<file path="src/rtl/cpu_clock_ctrl.sv">
// Run/step/halt controller for the 4-bit CPU: turns prescaled clk_cpu edges into
// single-cycle cpu_en pulses, with debounced step/mode buttons and halt freeze.
module cpu_clock_ctrl #(
  parameter int DEBOUNCE_CYCLES = 1000000,
  parameter int CNT_W           = 20,
  parameter bit START_RUN       = 1'b1
) (
  input  logic       clk,
  input  logic       reset,
  input  logic       clk_cpu,
  input  logic       btn_step,
  input  logic       btn_mode,
  input  logic       cpu_halt,
  output logic       cpu_en,
  output logic       run_mode,
  output logic       halted,
  output logic [7:0] step_cnt
);

  typedef enum logic [1:0] {RUN, STEP_IDLE, STEP_WAIT, HALT} state_t;

  localparam state_t           RESET_STATE = START_RUN ? RUN : STEP_IDLE;
  localparam logic [CNT_W-1:0] DB_LAST     = CNT_W'(DEBOUNCE_CYCLES - 1);

  state_t state, next_state;

  logic [1:0]       btn_raw, sync1, sync2, stable, stable_q, presses;
  logic [CNT_W-1:0] db_cnt [2];
  logic             clk_cpu_q, tick, step_p, mode_p, issue;

  assign btn_raw = {btn_mode, btn_step};

  // Bit 0 is the step button, bit 1 the mode button; both share one debouncer shape.
  always_ff @(posedge clk or posedge reset) begin
    if (reset) begin
      sync1    <= '0;
      sync2    <= '0;
      stable   <= '0;
      stable_q <= '0;
      for (int i = 0; i < 2; i++) db_cnt[i] <= '0;
    end else begin
      sync1    <= btn_raw;
      sync2    <= sync1;
      stable_q <= stable;
      for (int i = 0; i < 2; i++) begin
        if (sync2[i] == stable[i]) begin
          db_cnt[i] <= '0;
        end else if (db_cnt[i] == DB_LAST) begin
          stable[i] <= sync2[i];
          db_cnt[i] <= '0;
        end else begin
          db_cnt[i] <= db_cnt[i] + 1'b1;
        end
      end
    end
  end

  assign presses = stable & ~stable_q;
  assign step_p  = presses[0];
  assign mode_p  = presses[1];

  always_ff @(posedge clk or posedge reset) begin
    if (reset) clk_cpu_q <= 1'b0;
    else       clk_cpu_q <= clk_cpu;
  end

  assign tick = clk_cpu & ~clk_cpu_q;

  always_ff @(posedge clk or posedge reset) begin
    if (reset) begin
      state    <= RESET_STATE;
      cpu_en   <= 1'b0;
      step_cnt <= '0;
    end else begin
      state  <= next_state;
      cpu_en <= issue;
      if (cpu_en) step_cnt <= step_cnt + 8'd1;
    end
  end

  // Halt beats everything in RUN; mode beats step in the step states.
  always_comb begin
    next_state = state;
    issue      = 1'b0;
    case (state)
      RUN: begin
        if (cpu_halt) begin
          next_state = HALT;
        end else begin
          issue = tick;
          if (mode_p) next_state = STEP_IDLE;
        end
      end
      STEP_IDLE: begin
        if (mode_p)      next_state = RUN;
        else if (step_p) next_state = STEP_WAIT;
      end
      STEP_WAIT: begin
        if (mode_p) begin
          next_state = RUN;
        end else if (tick) begin
          if (cpu_halt) begin
            next_state = HALT;
          end else begin
            issue      = 1'b1;
            next_state = STEP_IDLE;
          end
        end
      end
      HALT: begin
        if (mode_p) next_state = STEP_IDLE;
      end
      default: next_state = RESET_STATE;
    endcase
  end

  assign run_mode = (state == RUN);
  assign halted   = (state == HALT);

endmodule

</file>
<file path="config.mk">
export PLATFORM = ihp-sg13g2
export DESIGN_NAME = cpu_clock_ctrl
export DESIGN_NICKNAME = d
export VERILOG_FILES = /design/src/rtl/cpu_clock_ctrl.sv
export SDC_FILE = /design/constraint.sdc
export NUM_CORES = 1
export LEC_CHECK = 0
export ABC_AREA = 1
export BUFFER_PORTS_ARGS = -buffer_cell sg13g2_buf_2
export CORE_MARGIN = 22
export CORE_UTILIZATION = 50
export CTS_BUF_LIST = sg13g2_buf_4
export DETAILED_ROUTE_END_ITERATION = 6
export PLACE_DENSITY = 0.71
export SLEW_MARGIN = 20
export SYNTH_ARGS = -nofsm -noshare
export SYNTH_HDL_FRONTEND = slang
export SYNTH_SLANG_ARGS = --single-unit
</file>
<file path="constraint.sdc">
create_clock -name clk -period 3.98 [get_ports clk]
set_input_delay 0.995 -clock clk [delete_from_list [all_inputs] [get_ports clk]]
set_output_delay 0.995 -clock clk [all_outputs]
set_load 0.02 [all_outputs]
</file>
==> results of run 1 <==
[placed cells by master, fill, tap and decap left out]
cell type,count
a21o_1,1
a21oi_1,2
and2_1,2
and4_1,1
buf_1,10
buf_2,16
buf_4,17
dfrbpq_1,60
inv_1,43
mux2_1,2
nand2_1,21
nand2_2,4
nand2b_1,1
nand2b_2,2
nand3_1,7
nand3b_1,1
nand4_1,6
nor2_1,48
nor2_2,2
nor2b_1,7
nor2b_2,2
nor3_1,34
nor3_2,8
nor4_1,2
o21ai_1,7
xnor2_1,4
xor2_1,6
[area by class of cell]
| cell class | instances | area share |
|---|---|---|
| Inverter | 39 | 0.0405 |
| Clock buffer | 17 | 0.0471 |
| Timing Repair Buffer | 26 | 0.0415 |
| Clock inverter | 4 | 0.00415 |
| Multi-Input combinational cell | 170 | 0.306 |
| Sequential cell | 60 | 0.561 |
[routing by layer]
| metal | share of wire | wire length, um | track usage | up-vias |
|---|---|---|---|---|
| Metal5 | 0 | 0 | 0 | - |
| Metal4 | 0.020 | 119 | 0.000946 | 0 |
| Metal3 | 0.46 | 2760 | 0.0743 | 27 |
| Metal2 | 0.52 | 3150 | 0.111 | 775 |
| Metal1 | - | - | - | 1011 |
[report_power, final]
part           switching (W)  internal (W)
logic              0.0000144    0.00000553
clock network       0.000130      0.000158
registers         0.00000209      0.000818
total               0.000147      0.000981
[registers in the layout, indices dropped and copies added, names as in the netlist]
name,flops
state,2
stable_q,2
clk_cpu_q,1
cpu_en,1
step_cnt,8
sync2,2
stable,2
db_cnt,40
sync1,2
[cells in the mapped netlist (4+ instances only)]
master | instances | area [um2]
dfrbpq_1 | 60 | 2940
nor3_1 | 34 | 308
nor3_2 | 8 | 131
nand2_2 | 4 | 43.5
inv_1 | 39 | 212
o21ai_1 | 7 | 63.5
nand3_1 | 7 | 63.5
nor2_1 | 48 | 348
xnor2_1 | 4 | 58.1
nor2b_1 | 7 | 63.5
xor2_1 | 6 | 87.1
nand2_1 | 21 | 152
nand4_1 | 6 | 65.3
[worst min-delay path by stage]
stage	depth (start not counted)	to	slack [ns]
2_1_floorplan	0	sync2[0]$_DFF_PP0_	0.18
3_3_place_gp	0	sync2[1]$_DFF_PP0_	0.18
3_5_place_dp	0	sync2[0]$_DFF_PP0_	0.18
4_1_cts	0	sync2[0]$_DFF_PP0_	0.19
5_1_grt	0	sync2[1]$_DFF_PP0_	0.20
6_report	0	sync2[1]$_DFF_PP0_	0.19
[critical path, delay by kind of cell (launching register included)]
family | cells | cell delay (ns)
DFF | 1 | 0.20
and+or+nand+nor | 11 | 1.52
[metrics by stage]
step	util	worst slack (ns)	cell area [um2]	instances	hold slack [ns]
floorplan	-	1.72	4770	271	0.184
global placement	0.540	1.94	4970	295	0.184
detailed placement	0.540	1.92	4970	295	0.184
CTS	0.569	2.13	5240	316	0.193
global route	0.569	1.92	5240	316	0.198
finish	0.569	2.15	5240	316	0.191
[kinds of logic (layout without fill, tap and decap cells)]
group | count (synthesis) | in the layout
AOI/OAI and AO/OA | 10 | 10
xor gates and xnor gates | 10 | 10
buffers and inverters | 41 | 86
DFF | 60 | 60
muxes | 2 | 2
and+or+nand+nor | 148 | 148
==> results.rst, run 1 <==
.. list-table::
   :header-rows: 1

   * - Metric
     - Value
   * - Starting Density
     - 0.518
   * - Via-to-Cell Ratio
     - 5.74
   * - Endpoint of the worst register-to-register path
     - db_cnt[19]$_DFF_PP0_
   * - Violations in the final reports
     - max-fanout violations
   * - Power density normalized to cell area
     - 215 mW/mm2
   * - Detailed-route wire length
     - 6.03 mm
   * - Transition time of the tightest slew-check pin
     - 0.214 ns
   * - Post-synthesis cell count
     - 271
   * - Clock insertion delay at the later pin of the skew report
     - 0.28 ns
   * - Complex-gate fraction of the synthesized area
     - 0.0198
   * - Footprint of the multi-input gates
     - 0.00160 mm2
   * - Diode insertion count for antenna repair
     - 0
   * - Overall die height
     - 142 um
   * - Count of buffers inserted at the top-level ports
     - 16
   * - Arrival time at the worst endpoint
     - 1.99 ns
   * - Max_cap viols
     - 0
   * - Vias in the first global route
     - 1,933
   * - DPL Wire Length
     - 4.64 mm
   * - RSZ-0062 raised after global routing
     - false
   * - CTS tree
     - done
   * - Number of max-slew violations in the final report
     - 0
   * - Pins over their fanout limit
     - 1
   * - Fraction of final layout cells with drive strength greater than 1
     - 0.161
   * - Routability congestion estimate from global placement
     - 0.484
   * - Critical Path Sink Type
     - flop
   * - Number of top-level pins
     - 17
   * - DRC
     - 0
   * - Wirelength per Cell
     - 19.1 um
   * - TritonCTS buffer count
     - 17
   * - Simple logic cell fraction of the synthesized area
     - 0.278
   * - Post-synthesis instance area
     - 0.00477 mm2
   * - Number of well taps
     - 0
   * - Final hold vios
     - 0
   * - H-tree levels
     - 4
   * - Floorplan die area
     - 0.0201 mm2
   * - Most common cell type on the critical path
     - nor3_2
   * - Critical path capture point
     - db_cnt[19]$_DFF_PP0_
   * - DRT iter0 DRCs
     - 108
   * - Biggest cell delay along the critical path
     - 0.23 ns
   * - Count of antenna-violating nets left after detailed routing
     - 0
   * - Area of the core
     - 0.00921 mm2
   * - Xor/xnor share of the synthesized area
     - 0.0304
   * - Cell at the root of the clock tree
     - buf_4
   * - Final Cycle Share
     - 0.461
   * - Cell count of the worst reg-to-reg path
     - 11
   * - Total negative slack for setup checks
     - 0 ns
   * - Net total in the final layout
     - 320
   * - Total number of vias
     - 1,813
   * - Slack of the worst reg-to-reg path
     - 2.15 ns
   * - Static Leak
     - 273 nW
   * - Beginning of the worst hold path
     - sync1[1]$_DFF_PP0_
   * - Reg2Reg Launch Point
     - db_cnt[0]$_DFF_PP0_
   * - Clock-pin slew of the registers on the worst-case setup and hold paths
     - 0.04 ns
   * - Maximum number of pins on one net before global-route repair
     - 17
   * - Worst Clk Skew
     - 0.00475 ns
   * - Number of fillers in the final layout
     - 484
   * - Maximum clock path buffer count
     - 2
   * - Quantity of gates resized following cts
     - 0
   * - Ys Warns
     - 1
   * - Multiplexer area fraction after synthesis
     - 0.00761
   * - Minimum clock period
     - 1.83 ns
   * - Syn nets
     - 277
   * - Type of the worst min-delay path
     - reg -> reg
   * - Cell with the biggest individual delay on the critical path
     - nand4_1
   * - Clk sinks
     - 60
   * - Setup violation total in the final timing report
     - 0
   * - Worst endpoint required time
     - 4.14 ns
   * - Cell Rows
     - 25
   * - Startpoint Class
     - flop
   * - Run status
     - finished with violations
   * - Total power after layout
     - 0.00113 W
   * - Flip-flop cell with the highest count after synthesis
     - dfrbpq_1
   * - Overall fraction of global-route tracks in use
     - 0.0453
   * - Worst path cell trace
     - nand2_2 > nor3_2 > nand4_1 > nor3_2 > nand3_1 > nor3_2 > nand3_1 > nor3_2 > nand2_2 > nand2b_2 > nor2b_2
   * - Type of the setup path with the least slack
     - reg -> reg
   * - Initial antenna violation count
     - 0
   * - Synthesis-stage register bit count
     - 60
   * - Hold buffer count at cts
     - 0
   * - Grt ovf
     - 0
   * - Sequential standard cell area
     - 0.00294 mm2
   * - Buffers inserted during post-CTS setup optimization
     - 0
   * - Wire length of the first global-routing pass
     - 10.1 mm
   * - Area Growth Syn to Fin
     - 9.89%
   * - Post-synthesis sequential area ratio
     - 0.616
   * - Number of different library cells in the post-synthesis netlist
     - 25
   * - Main combinational cell family by area after synthesis
     - simple AND/OR/NAND/NOR gates
   * - Max Freq
     - 0.546 GHz
   * - Mean cell area of the mapped netlist
     - 17.6 um2
   * - Critical Path Source
     - db_cnt[0]$_DFF_PP0_
   * - Worst slew slack as a fraction of its limit
     - 0.915
   * - Drt first pass iters
     - 4
   * - Peak supply drop
     - 0.00179 V
   * - Top fanout value on the critical path
     - 4
   * - Horizontal die dimension
     - 142 um
Power figures use the tool's default switching activity.
==> run 2, diff against run 1 <==
==> constraint.sdc (replaced) <==
create_clock -name clk -period 1.85 [get_ports clk]
set_input_delay 0.4625 -clock clk [delete_from_list [all_inputs] [get_ports clk]]
set_output_delay 0.4625 -clock clk [all_outputs]
set_load 0.02 [all_outputs]
==> run 2 against run 1 <==
  * The run still ends with max-fanout violations unresolved
  * Largest power group unchanged
  * Clock-buffer cell count is the same
  * Non-clock buffer count grew 21
  * Combinational power grew 130%
  * Sequential power grew 120%
  * Global-route usage grew 0.29 points
==> results.rst, run 2 (synthesized netlist as in run 1, its figures left out) <==
.. list-table::
   :header-rows: 1

   * - Metric
     - Value
   * - Number of well taps
     - 0 (unchanged)
   * - Worst Clk Skew
     - 0.00426 ns (was 0.00475 ns)
   * - Overall fraction of global-route tracks in use
     - 0.0482 (was 0.0453)
   * - Grt ovf
     - 0 (unchanged)
   * - Drt first pass iters
     - 5 (was 4)
   * - Max Freq
     - 0.558 GHz (was 0.546 GHz)
   * - Minimum clock period
     - 1.79 ns (was 1.83 ns)
   * - RSZ-0062 raised after global routing
     - true (was false)
   * - Cell at the root of the clock tree
     - buf_4 (unchanged)
   * - Violations in the final reports
     - max-fanout violations (unchanged)
   * - Starting Density
     - 0.518 (unchanged)
   * - Diode insertion count for antenna repair
     - 0 (unchanged)
   * - Clock-pin slew of the registers on the worst-case setup and hold paths
     - 0.04 ns (about the same)
   * - Critical Path Sink Type
     - flop (unchanged)
   * - Type of the worst min-delay path
     - reg -> reg (unchanged)
   * - Post-Place Cells
     - 296 (was 295)
   * - Top flop regs
     - db_cnt (40), step_cnt (8) (unchanged)
   * - Worst endpoint required time
     - 2.01 ns (was 4.14 ns)
   * - Setup violation total in the final timing report
     - 0 (unchanged)
   * - Count of antenna-violating nets left after detailed routing
     - 0 (unchanged)
   * - Transition time of the tightest slew-check pin
     - 0.215 ns (was 0.214 ns)
   * - Peak supply drop
     - 0.00415 V (was 0.00179 V)
   * - Top fanout value on the critical path
     - 4 (unchanged)
   * - Arrival time at the worst endpoint
     - 1.95 ns (was 1.99 ns)
   * - Wirelength per Cell
     - 20.0 um (was 19.1 um)
   * - Clk sinks
     - 60 (unchanged)
   * - Fraction of final layout cells with drive strength greater than 1
     - 0.187 (was 0.161)
   * - Register bank with the most flops
     - db_cnt (unchanged)
   * - Horizontal die dimension
     - 142 um (unchanged)
   * - Area Growth Syn to Fin
     - 13.8% (was 9.89%)
   * - Routability congestion estimate from global placement
     - 0.484 (about the same)
   * - Worst slew slack as a fraction of its limit
     - 0.914 (was 0.915)
   * - Max_cap viols
     - 0 (unchanged)
   * - CTS tree
     - done (unchanged)
   * - Clock insertion delay at the later pin of the skew report
     - 0.27 ns (was 0.28 ns)
   * - Static Leak
     - 259 nW (was 273 nW)
   * - Overall die height
     - 142 um (unchanged)
   * - Run status
     - finished with violations (unchanged)
   * - Startpoint Class
     - flop (unchanged)
   * - DPL Wire Length
     - 4.69 mm (was 4.64 mm)
   * - Net total in the final layout
     - 341 (was 320)
   * - H-tree levels
     - 4 (unchanged)
   * - Floorplan die area
     - 0.0201 mm2 (unchanged)
   * - Final instance count without filler cells
     - 337 (was 316)
   * - Cell Rows
     - 25 (unchanged)
   * - Most common cell after layout, fill and taps aside
     - dfrbpq_1 (unchanged)
   * - Detailed-route wire length
     - 6.73 mm (was 6.03 mm)
   * - Type of the setup path with the least slack
     - reg -> reg (unchanged)
   * - Final Cycle Share
     - 0.968 (was 0.461)
   * - Final hold vios
     - 0 (unchanged)
   * - Initial antenna violation count
     - 0 (unchanged)
   * - Maximum number of pins on one net before global-route repair
     - 17 (unchanged)
   * - Power density normalized to cell area
     - 450 mW/mm2 (was 215 mW/mm2)
   * - Number of fillers in the final layout
     - 496 (was 484)
   * - Count of buffers inserted at the top-level ports
     - 16 (unchanged)
   * - Vias in the first global route
     - 1,938 (was 1,933)
   * - Total number of vias
     - 1,961 (was 1,813)
   * - Area of the core
     - 0.00921 mm2 (unchanged)
   * - Number of max-slew violations in the final report
     - 0 (unchanged)
   * - Largest register FFs
     - 40 (unchanged)
   * - Number of top-level pins
     - 17 (unchanged)
   * - Maximum clock path buffer count
     - 2 (unchanged)
   * - DRC
     - 0 (unchanged)
   * - Pins over their fanout limit
     - 1 (unchanged)
   * - Worst-case hold slack
     - 0.194 ns (was 0.191 ns)
   * - Hold buffer count at cts
     - 0 (unchanged)
   * - DRT iter0 DRCs
     - 165 (was 108)
   * - TritonCTS buffer count
     - 17 (unchanged)
   * - Via-to-Cell Ratio
     - 5.82 (was 5.74)
   * - Wire length of the first global-routing pass
     - 10.6 mm (was 10.1 mm)
   * - Most used cells in the layout excluding fill and tap cells
     - 56 x dfrbpq_1, 48 x nor2_1, 42 x inv_1 (was 60 x dfrbpq_1, 48 x nor2_1, 43 x inv_1)
run 2: cell type report:
type                       count  area, um2  share of cell area
clock buffer                  17        247              0.0455
clock inverter                 4       21.8             0.00401
inverter                      39        214              0.0394
multi-input combinational    170       1610               0.297
sequential                    60       2950               0.543
timing repair buffer          47        385              0.0709
run 2: what timing repair did:
item                       CTS  global route
setup endpoints to repair    0             8
setup buffers                0            20
gates resized for setup      0             8
run 2: stage by stage:
step / utilization / cell area, um2 / power [W] / TNS (ns) / setup WS (ns)
after floorplan: - / 4770 / 0.00181 / 0 / 0.127
after global placement: 0.541 / 4980 / 0.00183 / 0 / 0.157
after detailed placement: 0.541 / 4980 / 0.00183 / 0 / 0.0531
after CTS: 0.570 / 5250 / 0.00245 / 0 / 0.0300
after global routing: 0.590 / 5430 / 0.00251 / -0.422 / -0.105
final: 0.590 / 5430 / 0.00244 / 0 / 0.0586
run 2: power by group:
part	internal, W	switching [W]
combinational	0.0000135	0.0000332
sequential	0.00176	0.00000519
clock	0.000339	0.000289
run 2: path summary, 6_finish.rpt:
path	start	to	slack, ns	cells past startpoint
max in group asynchronous	reset	db_cnt[10]$_DFF_PP0_	0.91	4
max reg2reg	db_cnt[20]$_DFF_PP0_	db_cnt[39]$_DFF_PP0_	0.06	11
min reg2reg	sync1[0]$_DFF_PP0_	sync2[0]$_DFF_PP0_	0.19	0
min in group asynchronous	reset	db_cnt[28]$_DFF_PP0_	0.64	3
max	db_cnt[20]$_DFF_PP0_	db_cnt[39]$_DFF_PP0_	0.06	11
min	sync1[0]$_DFF_PP0_	sync2[0]$_DFF_PP0_	0.19	0
run 2: critical path: stages (launching register included):
cell      delay, ns
dfrbpq_2       0.20
nand2_2        0.07
nor3_2         0.14
nand4_1        0.20
nor3_2         0.17
nand3_1        0.18
nor3_2         0.14
nand3_1        0.15
nor3_2         0.19
nand2_2        0.11
nand2b_2       0.04
nor2b_2        0.10
run 2: layer usage:
| layer | routed length [um] | global-route usage | up-vias | share of wire |
|---|---|---|---|---|
| Metal4 | 170 | 0 | 0 | 0.025 |
| Metal1 | - | - | 1054 | - |
| Metal3 | 3020 | 0.0785 | 30 | 0.45 |
| Metal5 | 0 | 0 | - | 0 |
| Metal2 | 3550 | 0.119 | 877 | 0.53 |
